$ cat src/rtl/mem_arbiter_if.sv
// mem_arbiter_if: bundles the cache-miss, store, memory and fill signals of mem_arbiter.
//   master : arbiter side (takes requests and read data, drives memory, fill and status)
//   slave  : environment side (cache controllers plus the unified memory)
// Signals:
//   i_miss/i_addr, d_miss/d_addr : line-miss requests, held until the matching *_fill_done
//   wr_req/wr_addr/wr_data       : store request, held until wr_ack
//   mem_*                        : pipelined fixed-latency memory port
//   fill_*                       : one returned line word per fill_we pulse
//   i_fill_done/d_fill_done/busy : completion pulses and activity status
interface mem_arbiter_if #(
  parameter int unsigned ADDR_W = 16,
  parameter int unsigned CNT_W  = 3
);
  logic              i_miss;
  logic [ADDR_W-1:0] i_addr;
  logic              d_miss;
  logic [ADDR_W-1:0] d_addr;
  logic              wr_req;
  logic [ADDR_W-1:0] wr_addr;
  logic [15:0]       wr_data;
  logic              wr_ack;
  logic              mem_enable;
  logic              mem_wr;
  logic [ADDR_W-1:0] mem_addr;
  logic [15:0]       mem_data_in;
  logic [15:0]       mem_data_out;
  logic              mem_data_valid;
  logic              fill_we;
  logic              fill_sel;
  logic [CNT_W-1:0]  fill_word;
  logic [15:0]       fill_data;
  logic              i_fill_done;
  logic              d_fill_done;
  logic              busy;

  modport master (
    input  i_miss, i_addr, d_miss, d_addr, wr_req, wr_addr, wr_data,
    input  mem_data_out, mem_data_valid,
    output wr_ack, mem_enable, mem_wr, mem_addr, mem_data_in,
    output fill_we, fill_sel, fill_word, fill_data, i_fill_done, d_fill_done, busy
  );

  modport slave (
    output i_miss, i_addr, d_miss, d_addr, wr_req, wr_addr, wr_data,
    output mem_data_out, mem_data_valid,
    input  wr_ack, mem_enable, mem_wr, mem_addr, mem_data_in,
    input  fill_we, fill_sel, fill_word, fill_data, i_fill_done, d_fill_done, busy
  );
endinterface

$ cat src/rtl/mem_arbiter.sv
// mem_arbiter: shares one unified memory between the I-cache miss path, the D-cache miss path
// and the D-side write-through store path. Stores take one WRITE cycle; misses fetch a whole
// line with one read issued per cycle and stream the returned words to the requesting cache.
// Ports:
//   clk   : system clock
//   rst_n : synchronous active-low reset
//   bus   : mem_arbiter_if.master (requests, memory port, fill port, done pulses, busy)
module mem_arbiter #(
  parameter int unsigned ADDR_W     = 16,
  parameter int unsigned LINE_WORDS = 8,
  parameter int unsigned CNT_W      = 3
) (
  input  logic          clk,
  input  logic          rst_n,
  mem_arbiter_if.master bus
);

  localparam logic [CNT_W:0]    LineWords = (CNT_W + 1)'(LINE_WORDS);
  localparam logic [CNT_W-1:0]  LastWord  = CNT_W'(LINE_WORDS - 1);
  localparam logic [ADDR_W-1:0] LineMask  = ~ADDR_W'(2 * LINE_WORDS - 1);
  localparam logic [ADDR_W-1:0] WordMask  = ~ADDR_W'(1);

  typedef enum logic [1:0] {StIdle, StWrite, StFill, StDone} state_e;

  state_e            stateQ;
  // issueCntQ is one bit wider than recvCntQ so it can rest at LINE_WORDS once all reads are out.
  logic [CNT_W:0]    issueCntQ;
  logic [CNT_W-1:0]  recvCntQ;
  logic              lastGrantQ;  // 0 = I, 1 = D
  logic              selQ;        // fill target of the current line
  logic [ADDR_W-1:0] lineBaseQ;
  logic [ADDR_W-1:0] wrAddrQ;
  logic [15:0]       wrDataQ;

  logic grantD;
  logic issuing;
  logic inWrite;
  logic inFill;
  logic inDone;

  // Round-robin between misses: with both pending, the side not served last time wins.
  assign grantD = bus.d_miss & (~bus.i_miss | ~lastGrantQ);

  always_ff @(posedge clk) begin
    if (!rst_n) begin
      stateQ     <= StIdle;
      issueCntQ  <= '0;
      recvCntQ   <= '0;
      lastGrantQ <= 1'b0;
      selQ       <= 1'b0;
      lineBaseQ  <= '0;
      wrAddrQ    <= '0;
      wrDataQ    <= '0;
    end else begin
      unique case (stateQ)
        StIdle: begin
          if (bus.wr_req) begin
            wrAddrQ <= bus.wr_addr;
            wrDataQ <= bus.wr_data;
            stateQ  <= StWrite;
          end else if (bus.i_miss | bus.d_miss) begin
            selQ       <= grantD;
            lastGrantQ <= grantD;
            lineBaseQ  <= (grantD ? bus.d_addr : bus.i_addr) & LineMask;
            issueCntQ  <= '0;
            recvCntQ   <= '0;
            stateQ     <= StFill;
          end
        end
        StWrite: stateQ <= StIdle;
        StFill: begin
          if (issueCntQ < LineWords) issueCntQ <= issueCntQ + 1'b1;
          if (bus.mem_data_valid) begin
            recvCntQ <= recvCntQ + 1'b1;
            if (recvCntQ == LastWord) stateQ <= StDone;
          end
        end
        StDone: begin
          issueCntQ <= '0;
          recvCntQ  <= '0;
          stateQ    <= StIdle;
        end
        default: stateQ <= StIdle;
      endcase
    end
  end

  assign inWrite = (stateQ == StWrite);
  assign inFill  = (stateQ == StFill);
  assign inDone  = (stateQ == StDone);
  assign issuing = inFill & (issueCntQ < LineWords);

  // Memory-side outputs depend only on state and counters, never on the request inputs.
  always_comb begin
    bus.mem_enable  = inWrite | issuing;
    bus.mem_wr      = inWrite;
    bus.mem_addr    = '0;
    bus.mem_data_in = '0;
    if (inWrite) begin
      bus.mem_addr    = wrAddrQ & WordMask;
      bus.mem_data_in = wrDataQ;
    end else if (issuing) begin
      bus.mem_addr = lineBaseQ | ADDR_W'({issueCntQ[CNT_W-1:0], 1'b0});
    end
  end

  // Returned words are forwarded in the cycle they arrive; late data outside FILL is dropped.
  always_comb begin
    bus.fill_we     = inFill & bus.mem_data_valid;
    bus.fill_sel    = inFill & selQ;
    bus.fill_word   = inFill ? recvCntQ : '0;
    bus.fill_data   = bus.fill_we ? bus.mem_data_out : '0;
    bus.wr_ack      = inWrite;
    bus.i_fill_done = inDone & ~selQ;
    bus.d_fill_done = inDone & selQ;
    bus.busy        = (stateQ != StIdle);
  end

endmodule

$ cat src/flat_wrapper.sv
// flat-port wrapper written by rule: the top's interface ports become plain ports
module mem_arbiter_flat 
#(
  parameter int unsigned ADDR_W     = 16,
  parameter int unsigned LINE_WORDS = 8,
  parameter int unsigned CNT_W      = 3
)
  (clk, rst_n, bus_i_miss, bus_i_addr, bus_d_miss, bus_d_addr, bus_wr_req, bus_wr_addr, bus_wr_data, bus_mem_data_out, bus_mem_data_valid, bus_wr_ack, bus_mem_enable, bus_mem_wr, bus_mem_addr, bus_mem_data_in, bus_fill_we, bus_fill_sel, bus_fill_word, bus_fill_data, bus_i_fill_done, bus_d_fill_done, bus_busy);
  mem_arbiter_if #(.ADDR_W(ADDR_W), .CNT_W(CNT_W)) bus_i ();
  input  logic clk;
  input  logic rst_n;
  input wire logic [$bits(bus_i.i_miss)-1:0] bus_i_miss;
  input wire logic [$bits(bus_i.i_addr)-1:0] bus_i_addr;
  input wire logic [$bits(bus_i.d_miss)-1:0] bus_d_miss;
  input wire logic [$bits(bus_i.d_addr)-1:0] bus_d_addr;
  input wire logic [$bits(bus_i.wr_req)-1:0] bus_wr_req;
  input wire logic [$bits(bus_i.wr_addr)-1:0] bus_wr_addr;
  input wire logic [$bits(bus_i.wr_data)-1:0] bus_wr_data;
  input wire logic [$bits(bus_i.mem_data_out)-1:0] bus_mem_data_out;
  input wire logic [$bits(bus_i.mem_data_valid)-1:0] bus_mem_data_valid;
  output wire logic [$bits(bus_i.wr_ack)-1:0] bus_wr_ack;
  output wire logic [$bits(bus_i.mem_enable)-1:0] bus_mem_enable;
  output wire logic [$bits(bus_i.mem_wr)-1:0] bus_mem_wr;
  output wire logic [$bits(bus_i.mem_addr)-1:0] bus_mem_addr;
  output wire logic [$bits(bus_i.mem_data_in)-1:0] bus_mem_data_in;
  output wire logic [$bits(bus_i.fill_we)-1:0] bus_fill_we;
  output wire logic [$bits(bus_i.fill_sel)-1:0] bus_fill_sel;
  output wire logic [$bits(bus_i.fill_word)-1:0] bus_fill_word;
  output wire logic [$bits(bus_i.fill_data)-1:0] bus_fill_data;
  output wire logic [$bits(bus_i.i_fill_done)-1:0] bus_i_fill_done;
  output wire logic [$bits(bus_i.d_fill_done)-1:0] bus_d_fill_done;
  output wire logic [$bits(bus_i.busy)-1:0] bus_busy;
  assign bus_i.i_miss = bus_i_miss;
  assign bus_i.i_addr = bus_i_addr;
  assign bus_i.d_miss = bus_d_miss;
  assign bus_i.d_addr = bus_d_addr;
  assign bus_i.wr_req = bus_wr_req;
  assign bus_i.wr_addr = bus_wr_addr;
  assign bus_i.wr_data = bus_wr_data;
  assign bus_i.mem_data_out = bus_mem_data_out;
  assign bus_i.mem_data_valid = bus_mem_data_valid;
  assign bus_wr_ack = bus_i.wr_ack;
  assign bus_mem_enable = bus_i.mem_enable;
  assign bus_mem_wr = bus_i.mem_wr;
  assign bus_mem_addr = bus_i.mem_addr;
  assign bus_mem_data_in = bus_i.mem_data_in;
  assign bus_fill_we = bus_i.fill_we;
  assign bus_fill_sel = bus_i.fill_sel;
  assign bus_fill_word = bus_i.fill_word;
  assign bus_fill_data = bus_i.fill_data;
  assign bus_i_fill_done = bus_i.i_fill_done;
  assign bus_d_fill_done = bus_i.d_fill_done;
  assign bus_busy = bus_i.busy;
  mem_arbiter #(.ADDR_W(ADDR_W), .LINE_WORDS(LINE_WORDS), .CNT_W(CNT_W)) u_core (.clk(clk), .rst_n(rst_n), .bus(bus_i));
endmodule
$ cat config.mk
export PLATFORM = asap7
export DESIGN_NAME = mem_arbiter_flat
export DESIGN_NICKNAME = d
export VERILOG_FILES = /design/src/rtl/mem_arbiter_if.sv /design/src/rtl/mem_arbiter.sv /design/src/flat_wrapper.sv
export SDC_FILE = /design/constraint.sdc
export NUM_CORES = 1
export LEC_CHECK = 0
export ABC_AREA = 1
export BUFFER_PORTS_ARGS = -buffer_cell BUFx2_ASAP7_75t_R
export CAP_MARGIN = 0
export CORE_ASPECT_RATIO = 1.5
export CORE_MARGIN = 1
export CORE_UTILIZATION = 54
export CORNER = TC
export DETAILED_ROUTE_END_ITERATION = 10
export PLACE_DENSITY = 0.9
export REMOVE_ABC_BUFFERS = 1
export SYNTH_ARGS = -nofsm -noshare
export SYNTH_HDL_FRONTEND = slang
export SYNTH_SLANG_ARGS = --single-unit
$ cat constraint.sdc
# times in ps, capacitances in fF
create_clock -name clk -period 632 [get_ports clk]
set_input_delay 189.6 -clock clk [delete_from_list [all_inputs] [get_ports clk]]
set_output_delay 189.6 -clock clk [all_outputs]
set_load 1 [all_outputs]
==> flow_summary.toml, run 1 <==
[power]
peakVddDrop_v = 0.001545
p_clk_frac = 0.260
p_per_area_nw_per_um2 = 4583
switching_share = 0.3139
internal_power_uw = 182.0
leakagePower_nw = 50.78
seq_power_share = 0.439
comb_power_share = 0.302
power_switching_uw = 83.31
total_power_uw = 265.4

[floorplan]
floorplan.initialDensity = 0.5594
rows = 41
ioPinCount = 145
die_h_microns = 13.36
fp.dieW_microns = 9.575
core_sq_um = 83.09
die-area_sq_um = 128.0

[cts]
clk_pin_slew_ps = 32
cts_resized = 0
cts_made_buffers = 5
clk_latency_ps = 60
tritoncts = "done"
cts_max_level = 2
clock-sinks = 53
clk_root_buffer_cell = "BUFx4"
hold_buffers = 0
clockBufferDepth = 2
postCtsSetupBuffers = 0

[routing]
drt_wl_total_microns = 1063
drc = 0
first_pass_iters = 3
wl_per_cell_microns = 1.745
wl_m4_microns = 120
vias_per_cell = 6.453
first_iter_violations = 42
num_vias = 3930
drtAntennaViolNets = 0
routedLengthm2_microns = 306
wl_m3_microns = 541

[global_routing]
grt_pass1_vias = 3850
grt_use_total = 0.1029
grt_max_degree = 38
gr-max-usage-layer = "M3"
use_m4 = 0.04309
grt_pass1_wl_microns = 1690
grt_overflow_total = 0
use_m3 = 0.2179
grt_util_m2 = 0.1838

[place]
place_hpwl_microns = 796.6
numPortBuffers = 134
place.gp.congestion = 0.5239
preCtsSetupSlack_ps = 157.7
dp_cells = 601
placed_cell_area_sq_um = 56.53

[yosys]
synth.distinct_cells = 22
ys_seq_area_frac = 0.3325
syn-cell-area_sq_um = 46.48
yosysWarnings = 1
netlist_instances = 413
synth-seq-cells = 53
avgSynthCellArea_sq_um = 0.1125

[timing]
max_freq_mhz = 1875
fin_crit_ps = 533.3
rsz0062_at_grt = "no"
setup_viol = 0
hold_violations = 0
relSlewSlack = 0.2967
tns_ps = 0
finalCritPeriodShare = 0.8438
slew_violations = 0
clock_skew_ps = 3.359
layout_setup_ws_ps = 98.74
tightestPinTransition_ps = 225.1

[worst_hold_path]
hp-class = "reg2reg"

[setup_path]
arrival_ps = 344
slowest_stage = "DFFHQNx1"
crit_fanout = 36
crit_required_ps = 442
cpPeakStageDelay_ps = 85
worst_setup_path_end_kind = "output port"
critPathTopFamily = "buffers and inverters"
path_cells = "INVx2 > NOR2x1 > BUFx3 > AO32x1 > BUFx2"
start_kind = "flop"
cp_num_buf_inv = 3
crit_type = "reg2out"

[cells_and_area]
drive_gt1_frac = 0.4194
stdcell_count = 609
finalInstanceArea_sq_um = 57.91
final_common_cell = "BUFx2"
syn_to_final_growth_pct = 24.59
diodes = 0
fin_nets = 612
final_cell_mix = "BUFx2, INVx1, OA21x2"

[run_status]
status = "complete, no violations"

[flow_run]
cap_viol_max_count = 0
## per-stage QoR
stage               utilization  hold WS [ps]
floorplan                     -         61.87
global placement         0.6803         62.75
detailed placement       0.6803         63.85
CTS                      0.6970         63.26
global route             0.6970         65.98
finish                   0.6970         63.17
## worst min-delay path, delay by kind of cell (launching register included)
family / cells / cell delay, ps
compound gates: 2 / 17
flops: 1 / 52
buf+inv: 1 / 11
## power by group through the flow
| stage | clock network, mW | logic, mW | registers (mW) |
|---|---|---|---|
| 6_report | 0.0689 | 0.0801 | 0.116 |
| 5_1_grt | 0.0721 | 0.0840 | 0.117 |
| 4_1_cts | 0.0694 | 0.0801 | 0.116 |
| 3_5_place_dp | 0 | 0.0799 | 0.121 |
| 3_3_place_gp | 0 | 0.0785 | 0.121 |
| 2_1_floorplan | 0 | 0.0554 | 0.121 |
## flip-flops by register name (all words and copies together), names as in the netlist
name               count
u_core.stateQ          2
u_core.recvCntQ        3
u_core.lastGrantQ      1
u_core.wrAddrQ        15
u_core.wrDataQ        16
u_core.lineBaseQ      12
u_core.issueCntQ       4
## layer usage
| metal | vias up | share of wire |
|---|---|---|
| M5 | 0 | 0.088 |
| M6 | 0 | 0 |
| M2 | 2007 | 0.29 |
| M4 | 89 | 0.11 |
| M7 | - | 0 |
| M1 | 1564 | - |
| M3 | 270 | 0.51 |
## synth_stat cells
cell type  instances  share of area
AND2x4             1         0.0031
AND3x1            37          0.070
AO21x1             7          0.013
AO32x1            15          0.038
AOI21x1           33          0.083
BUFx2             27          0.042
BUFx3              4         0.0075
BUFx6f             1         0.0031
DFFHQNx1          53           0.33
INVx1             85          0.080
INVx2              2         0.0025
INVx3              1         0.0016
NAND2x1           14          0.026
NAND2x2            3         0.0094
NAND3x1            1         0.0035
NOR2x1            27          0.051
NOR2x2             2         0.0063
NOR3x1             1         0.0035
OA21x2            66           0.14
OAI21x1           29          0.073
OR3x1              3         0.0056
TIELOx1            1        0.00094
## kinds of logic (layout without fill, tap and decap cells)
family,Yosys count,in the layout,synth area share
compound gates,150,150,0.3513
buf+inv,120,234,0.1371
flops,53,53,0.3325
simple gates,89,89,0.1782
other cells,1,1,0.0009410
## final timing paths
path / from / cells after the start / to / slack, ps
worst max register to register: u_core.stateQ[1] / 5 / u_core.wrAddrQ[2] / 252
worst min register to register: u_core.lineBaseQ[11] / 3 / u_core.lineBaseQ[11] / 63
worst min-delay path: u_core.lineBaseQ[11] / 3 / u_core.lineBaseQ[11] / 63
worst max-delay path: u_core.stateQ[0] / 5 / bus_mem_addr[3] / 99
## cell type report
type / instances / area, sq um
clock buffer: 7 / 1.064
sequential: 53 / 15.45
multi-input combinational: 239 / 24.61
inverter: 88 / 3.907
clock inverter: 1 / 0.3208
fill: 436 / 25.18
tie: 1 / 0.04374
timing repair buffer: 138 / 10.12
tap: 82 / 2.391
Power figures use the tool's default switching activity.
==> inputs of run 2 (changes only) <==
- CORE_UTILIZATION: 54 -> 50
- PLACE_DENSITY: 0.9 -> 0.85
- clock period: 632 -> 526 ps (I/O delays scaled with it)
==> run 2 against run 1 <==
  * Global-route usage shrank 0.80 points
  * Flip-flop and latch count is the same
  * First-iteration DRC count grew 100%
  * Count of clock-buffer cells in the layout grew 1
  * Hold slack lost 0.31 ps
  * Register-to-register slack lost 22 ps
  * Utilization shrank 6.2 points
  * Via count shrank 1.3%
  * Die area grew 6.5%
  * Critical path type unchanged
  * Critical endpoint is now bus_mem_addr[10]
  * Largest power group unchanged
==> flow_summary.toml, run 2 (synthesis gave the netlist of run 1 again) <==
[setup_path]
cpPeakStageDelay_ps = 85
crit_fanout = 18
rrSetupSlack_ps = 229
crit_required_ps = 368
arrival_ps = 301
crit_type = "reg2out"
worst_setup_path_end_kind = "output port"
path_cells = "INVx3 > NOR2x1 > AO32x1 > BUFx2"
cp_num_buf_inv = 2
start_kind = "flop"
r2r_cells = 6
critPathTopFamily = "flip-flops"
slowest_stage = "DFFHQNx1"
cp.depth = 4

[timing]
clock_skew_ps = 3.041
slew_violations = 0
fin_crit_ps = 458.5
tightestPinTransition_ps = 226.2
relSlewSlack = 0.2931
hold_violations = 0
layout_setup_ws_ps = 67.55
tns_ps = 0
rsz0062_at_grt = "no"
setup_viol = 0
finalCritPeriodShare = 0.8716
max_freq_mhz = 2181

[cts]
cts_made_buffers = 5
postCtsSetupBuffers = 0
clockBufferDepth = 2
hold_buffers = 0
clk_root_buffer_cell = "BUFx4"
clk_pin_slew_ps = 28
tritoncts = "done"
clock-sinks = 53
cts_max_level = 2
cts_resized = 0
clk_latency_ps = 59

[flow_run]
cap_viol_max_count = 0

[place]
preCtsSetupSlack_ps = 114.9
placed_cell_area_sq_um = 56.73
place_hpwl_microns = 773.2
numPortBuffers = 134
dp_cells = 606
place.gp.congestion = 0.5593

[worst_hold_path]
hp-class = "reg2reg"
hold_depth = 3

[global_routing]
use_m3 = 0.1917
grt_util_m2 = 0.1834
use_m4 = 0.03410
grt_overflow_total = 0
grt_max_degree = 37
gr-max-usage-layer = "M3"
grt_pass1_wl_microns = 1691
grt_use_total = 0.09490
grt_pass1_vias = 3761

[routing]
wl_per_cell_microns = 1.695
wl_m4_microns = 115
drc = 0
drt_wl_total_microns = 1041
first_iter_violations = 84
first_pass_iters = 4
vias_per_cell = 6.318
num_vias = 3879
routedLengthm2_microns = 333
wl_m3_microns = 499
drtAntennaViolNets = 0

[power]
seq_power_share = 0.457
p_per_area_nw_per_um2 = 5311
peakVddDrop_v = 0.001665
p_clk_frac = 0.229
power_switching_uw = 96.13
switching_share = 0.3138
leakagePower_nw = 50.51
internal_power_uw = 210.2
comb_power_share = 0.314

[cells_and_area]
final_cell_mix = "BUFx2, INVx1, OA21x2"
drive_gt1_frac = 0.4205
largest-register = "u_core.wrDataQ"
syn_to_final_growth_pct = 24.09
final_util = 0.6345
final_common_cell = "BUFx2"
fin_nets = 613
stdcell_count = 614
diodes = 0
reg_top3 = "u_core.wrDataQ: 16 flops, u_core.wrAddrQ: 15 flops, u_core.lineBaseQ: 12 flops"
finalInstanceArea_sq_um = 57.68
largest_register_ffs = 16
fillers = 492

[floorplan]
die_h_microns = 13.81
fp.dieW_microns = 9.872
floorplan.initialDensity = 0.5113
core_sq_um = 90.91
die-area_sq_um = 136.3
ioPinCount = 145
rows = 43

[run_status]
status = "complete, no violations"
## run 2: cell types whose count changed in the layout (fill, tap and decap cells not counted)
cell	before	now
BUFx10	0	1
CKINVDCx5p33	1	0
BUFx4f	1	2
BUFx24	1	0
BUFx3	4	5
## run 2: area by class of cell
type                            instances  area (sq um)  share of cell area
Clock buffer                            8        0.9477             0.01643
Sequential cell                        53         15.45              0.2679
Tie cell                                1       0.04374           0.0007583
Inverter                               88         3.907             0.06775
Multi-Input combinational cell        239         24.61              0.4267
Tap cell                               86         2.508             0.04348
Timing Repair Buffer                  139         10.21              0.1769
## run 2: power groups by stage
stage | clock network, mW | registers (mW) | logic [mW]
after floorplan | 0 | 0.146 | 0.0666
after global placement | 0 | 0.145 | 0.0948
after detailed placement | 0 | 0.145 | 0.0962
after CTS | 0.0709 | 0.140 | 0.0966
after global routing | 0.0736 | 0.141 | 0.101
final | 0.0700 | 0.140 | 0.0963
## run 2: stage by stage
| stage | power [mW] | hold slack (ps) |
|---|---|---|
| 6_report | 0.3064 | 62.86 |
| 5_1_grt | 0.3157 | 65.71 |
| 4_1_cts | 0.3076 | 63.25 |
| 3_5_place_dp | 0.2415 | 63.41 |
| 3_3_place_gp | 0.2399 | 62.78 |
| 2_1_floorplan | 0.2123 | 61.87 |
## run 2: worst reg2reg max path: cells and delay by family, from the launching register on
kind | cells | stage delay [ps]
AO/OA/AOI/OAI | 2 | 30
buffers and inverters | 1 | 19
flip-flops | 1 | 68
AND/OR/NAND/NOR | 3 | 165
## run 2: per-layer routing
| layer | vias up | share of wire |
|---|---|---|
| M7 | - | 0 |
| M2 | 1956 | 0.32 |
| M3 | 271 | 0.48 |
| M4 | 86 | 0.11 |
| M6 | 0 | 0 |
| M1 | 1566 | - |
| M5 | 0 | 0.089 |
## run 2: final timing paths
kind                   startpoint                   end
max              u_core.stateQ[1]      bus_mem_addr[10]
min          u_core.lineBaseQ[10]  u_core.lineBaseQ[10]
max reg2reg     u_core.lastGrantQ  u_core.lineBaseQ[10]
min reg2reg  u_core.lineBaseQ[10]  u_core.lineBaseQ[10]
==> inputs of run 3 (changes only) <==
- PLACE_DENSITY: 0.85 -> not set
- PLACE_DENSITY_LB_ADDON: not set -> 0.2
==> run 3 against run 2 <==
  * Critical path depth is the same
  * Combinational power is essentially flat
  * First-iteration DRC count is 9.5% lower
  * Wire length decreased by 1.5%
  * Largest cell class unchanged
  * Die area is the same
  * Highest routed layer unchanged
  * Sequential share of layout area is the same
  * Register-to-register slack got worse by 21 ps
  * Utilization is the same
  * Cell area stayed put
  * Largest power group unchanged
  * Final cell count grew 0.33%
  * Via count stayed put
==> flow_summary.toml, run 3 (synthesis gave the netlist of run 1 again) <==
[run_status]
status = "complete, no violations"

[place]
numPortBuffers = 134
place_hpwl_microns = 766.2
preCtsSetupSlack_ps = 114.8
place.gp.congestion = 0.5372

[setup_path]
r2r-start = "u_core.stateQ[1]"
slowest_stage = "DFFHQNx1"
crit_type = "reg2out"
path_cells = "INVx3 > NOR2x1 > AO32x1 > BUFx2"
crit_fanout = 18
cpPeakStageDelay_ps = 85
start_kind = "flop"
r2r_end = "u_core.lastGrantQ"
worst_setup_path_end_kind = "output port"
r2r_cells = 6
rrSetupSlack_ps = 209
arrival_ps = 302
crit_required_ps = 368

[timing]
clock_skew_ps = 3.831
setup_viol = 0
max_freq_mhz = 2175
fin_crit_ps = 459.7
hold_violations = 0
slew_violations = 0
finalCritPeriodShare = 0.8739
tns_ps = 0
rsz0062_at_grt = "no"
relSlewSlack = 0.5269
layout_setup_ws_ps = 66.30
tightestPinTransition_ps = 151.4

[worst_hold_path]
min_to = "u_core.lineBaseQ[5]"
hp-class = "reg2reg"
hold_depth = 3
hp-start = "u_core.lineBaseQ[5]"

[cts]
postCtsSetupBuffers = 0
clk_pin_slew_ps = 29
cts_max_level = 2
cts_resized = 0
hold_buffers = 0
clock-sinks = 53
clockBufferDepth = 2
tritoncts = "done"
cts_made_buffers = 5
clk_latency_ps = 59
clk_root_buffer_cell = "BUFx4"

[cells_and_area]
largest_register_ffs = 16
syn_to_final_growth_pct = 24.09
reg_top3 = "u_core.wrDataQ: 16 flops, u_core.wrAddrQ: 15 flops, u_core.lineBaseQ: 12 flops"
seq_area_sq_um = 15.45
final_common_cell = "BUFx2"
diodes = 0
drive_gt1_frac = 0.4226
largest-register = "u_core.wrDataQ"
multi_input_area_sq_um = 24.61
final_cell_mix = "BUFx2, INVx1, OA21x2"
fin_nets = 615
fillers = 583

[power]
leakagePower_nw = 50.43
peakVddDrop_v = 0.002139
p_per_area_nw_per_um2 = 5165
total_power_uw = 297.9

[routing]
wl_m4_microns = 114
wl_per_cell_microns = 1.664
routedLengthm2_microns = 362
first_pass_iters = 3
wl_m3_microns = 479
drc = 0
num_vias = 3879
drtAntennaViolNets = 0
first_iter_violations = 76
drt_wl_total_microns = 1025
vias_per_cell = 6.297

[global_routing]
grt_pass1_wl_microns = 1632
grt_max_degree = 37
grt_overflow_total = 0
grt_pass1_vias = 3623
grt_use_total = 0.09164

[floorplan]
floorplan.initialDensity = 0.5113
die_h_microns = 13.81
ioPinCount = 145
core_sq_um = 90.91
die-area_sq_um = 136.3
fp.dieW_microns = 9.872
rows = 43

[flow_run]
cap_viol_max_count = 0
## run 3: per-stage QoR
step / hold slack (ps) / utilization / cells / instance area, sq um
finish: 62.68 / 0.6345 / 616 / 57.68
global route: 65.71 / 0.6345 / 616 / 57.68
CTS: 63.12 / 0.6345 / 616 / 57.68
detailed placement: 63.56 / 0.6260 / 608 / 56.91
global placement: 63.15 / 0.6260 / 608 / 56.91
floorplan: 61.87 / - / 381 / 44.02
## run 3: worst max-delay path by stage
stage | startpoint | to | slack, ps | depth (start not counted)
after global placement | bus_mem_data_valid | bus_fill_we | 116 | 4
after detailed placement | bus_mem_data_valid | bus_fill_we | 115 | 4
after floorplan | u_core.stateQ[1] | bus_mem_addr[10] | 69 | 2
after CTS | u_core.stateQ[1] | bus_mem_addr[9] | 64 | 4
final | u_core.stateQ[1] | bus_mem_addr[9] | 66 | 4
after global routing | u_core.stateQ[1] | bus_mem_addr[9] | 54 | 4
## run 3: area by class of cell
type,instances,area share
Tie cell,1,0.0007583
Clock inverter,1,0.001264
Inverter,88,0.06775
Sequential cell,53,0.2679
Clock buffer,7,0.01213
Multi-Input combinational cell,239,0.4267
Tap cell,86,0.04348
Timing Repair Buffer,141,0.1800
## run 3: power by group
part           switching (mW)  internal (mW)  total, mW
clock network          0.0380         0.0235     0.0614
registers             0.00508          0.135      0.140
logic                  0.0530         0.0434     0.0965
## run 3: metal layers
metal / vias up / part of all wire / track usage
M7: - / 0 / 0
M6: 0 / 0 / 0
M5: 0 / 0.066 / 0.04174
M4: 78 / 0.11 / 0.03974
M3: 247 / 0.47 / 0.1783
M2: 1984 / 0.35 / 0.1903
M1: 1570 / - / -
## run 3: worst max-delay path, delay by kind of cell (launching register included)
family / cells / cell delay (ps)
DFF: 1 / 85
AOI/OAI and AO/OA: 1 / 55
and+or+nand+nor: 1 / 52
buffers and inverters: 2 / 49
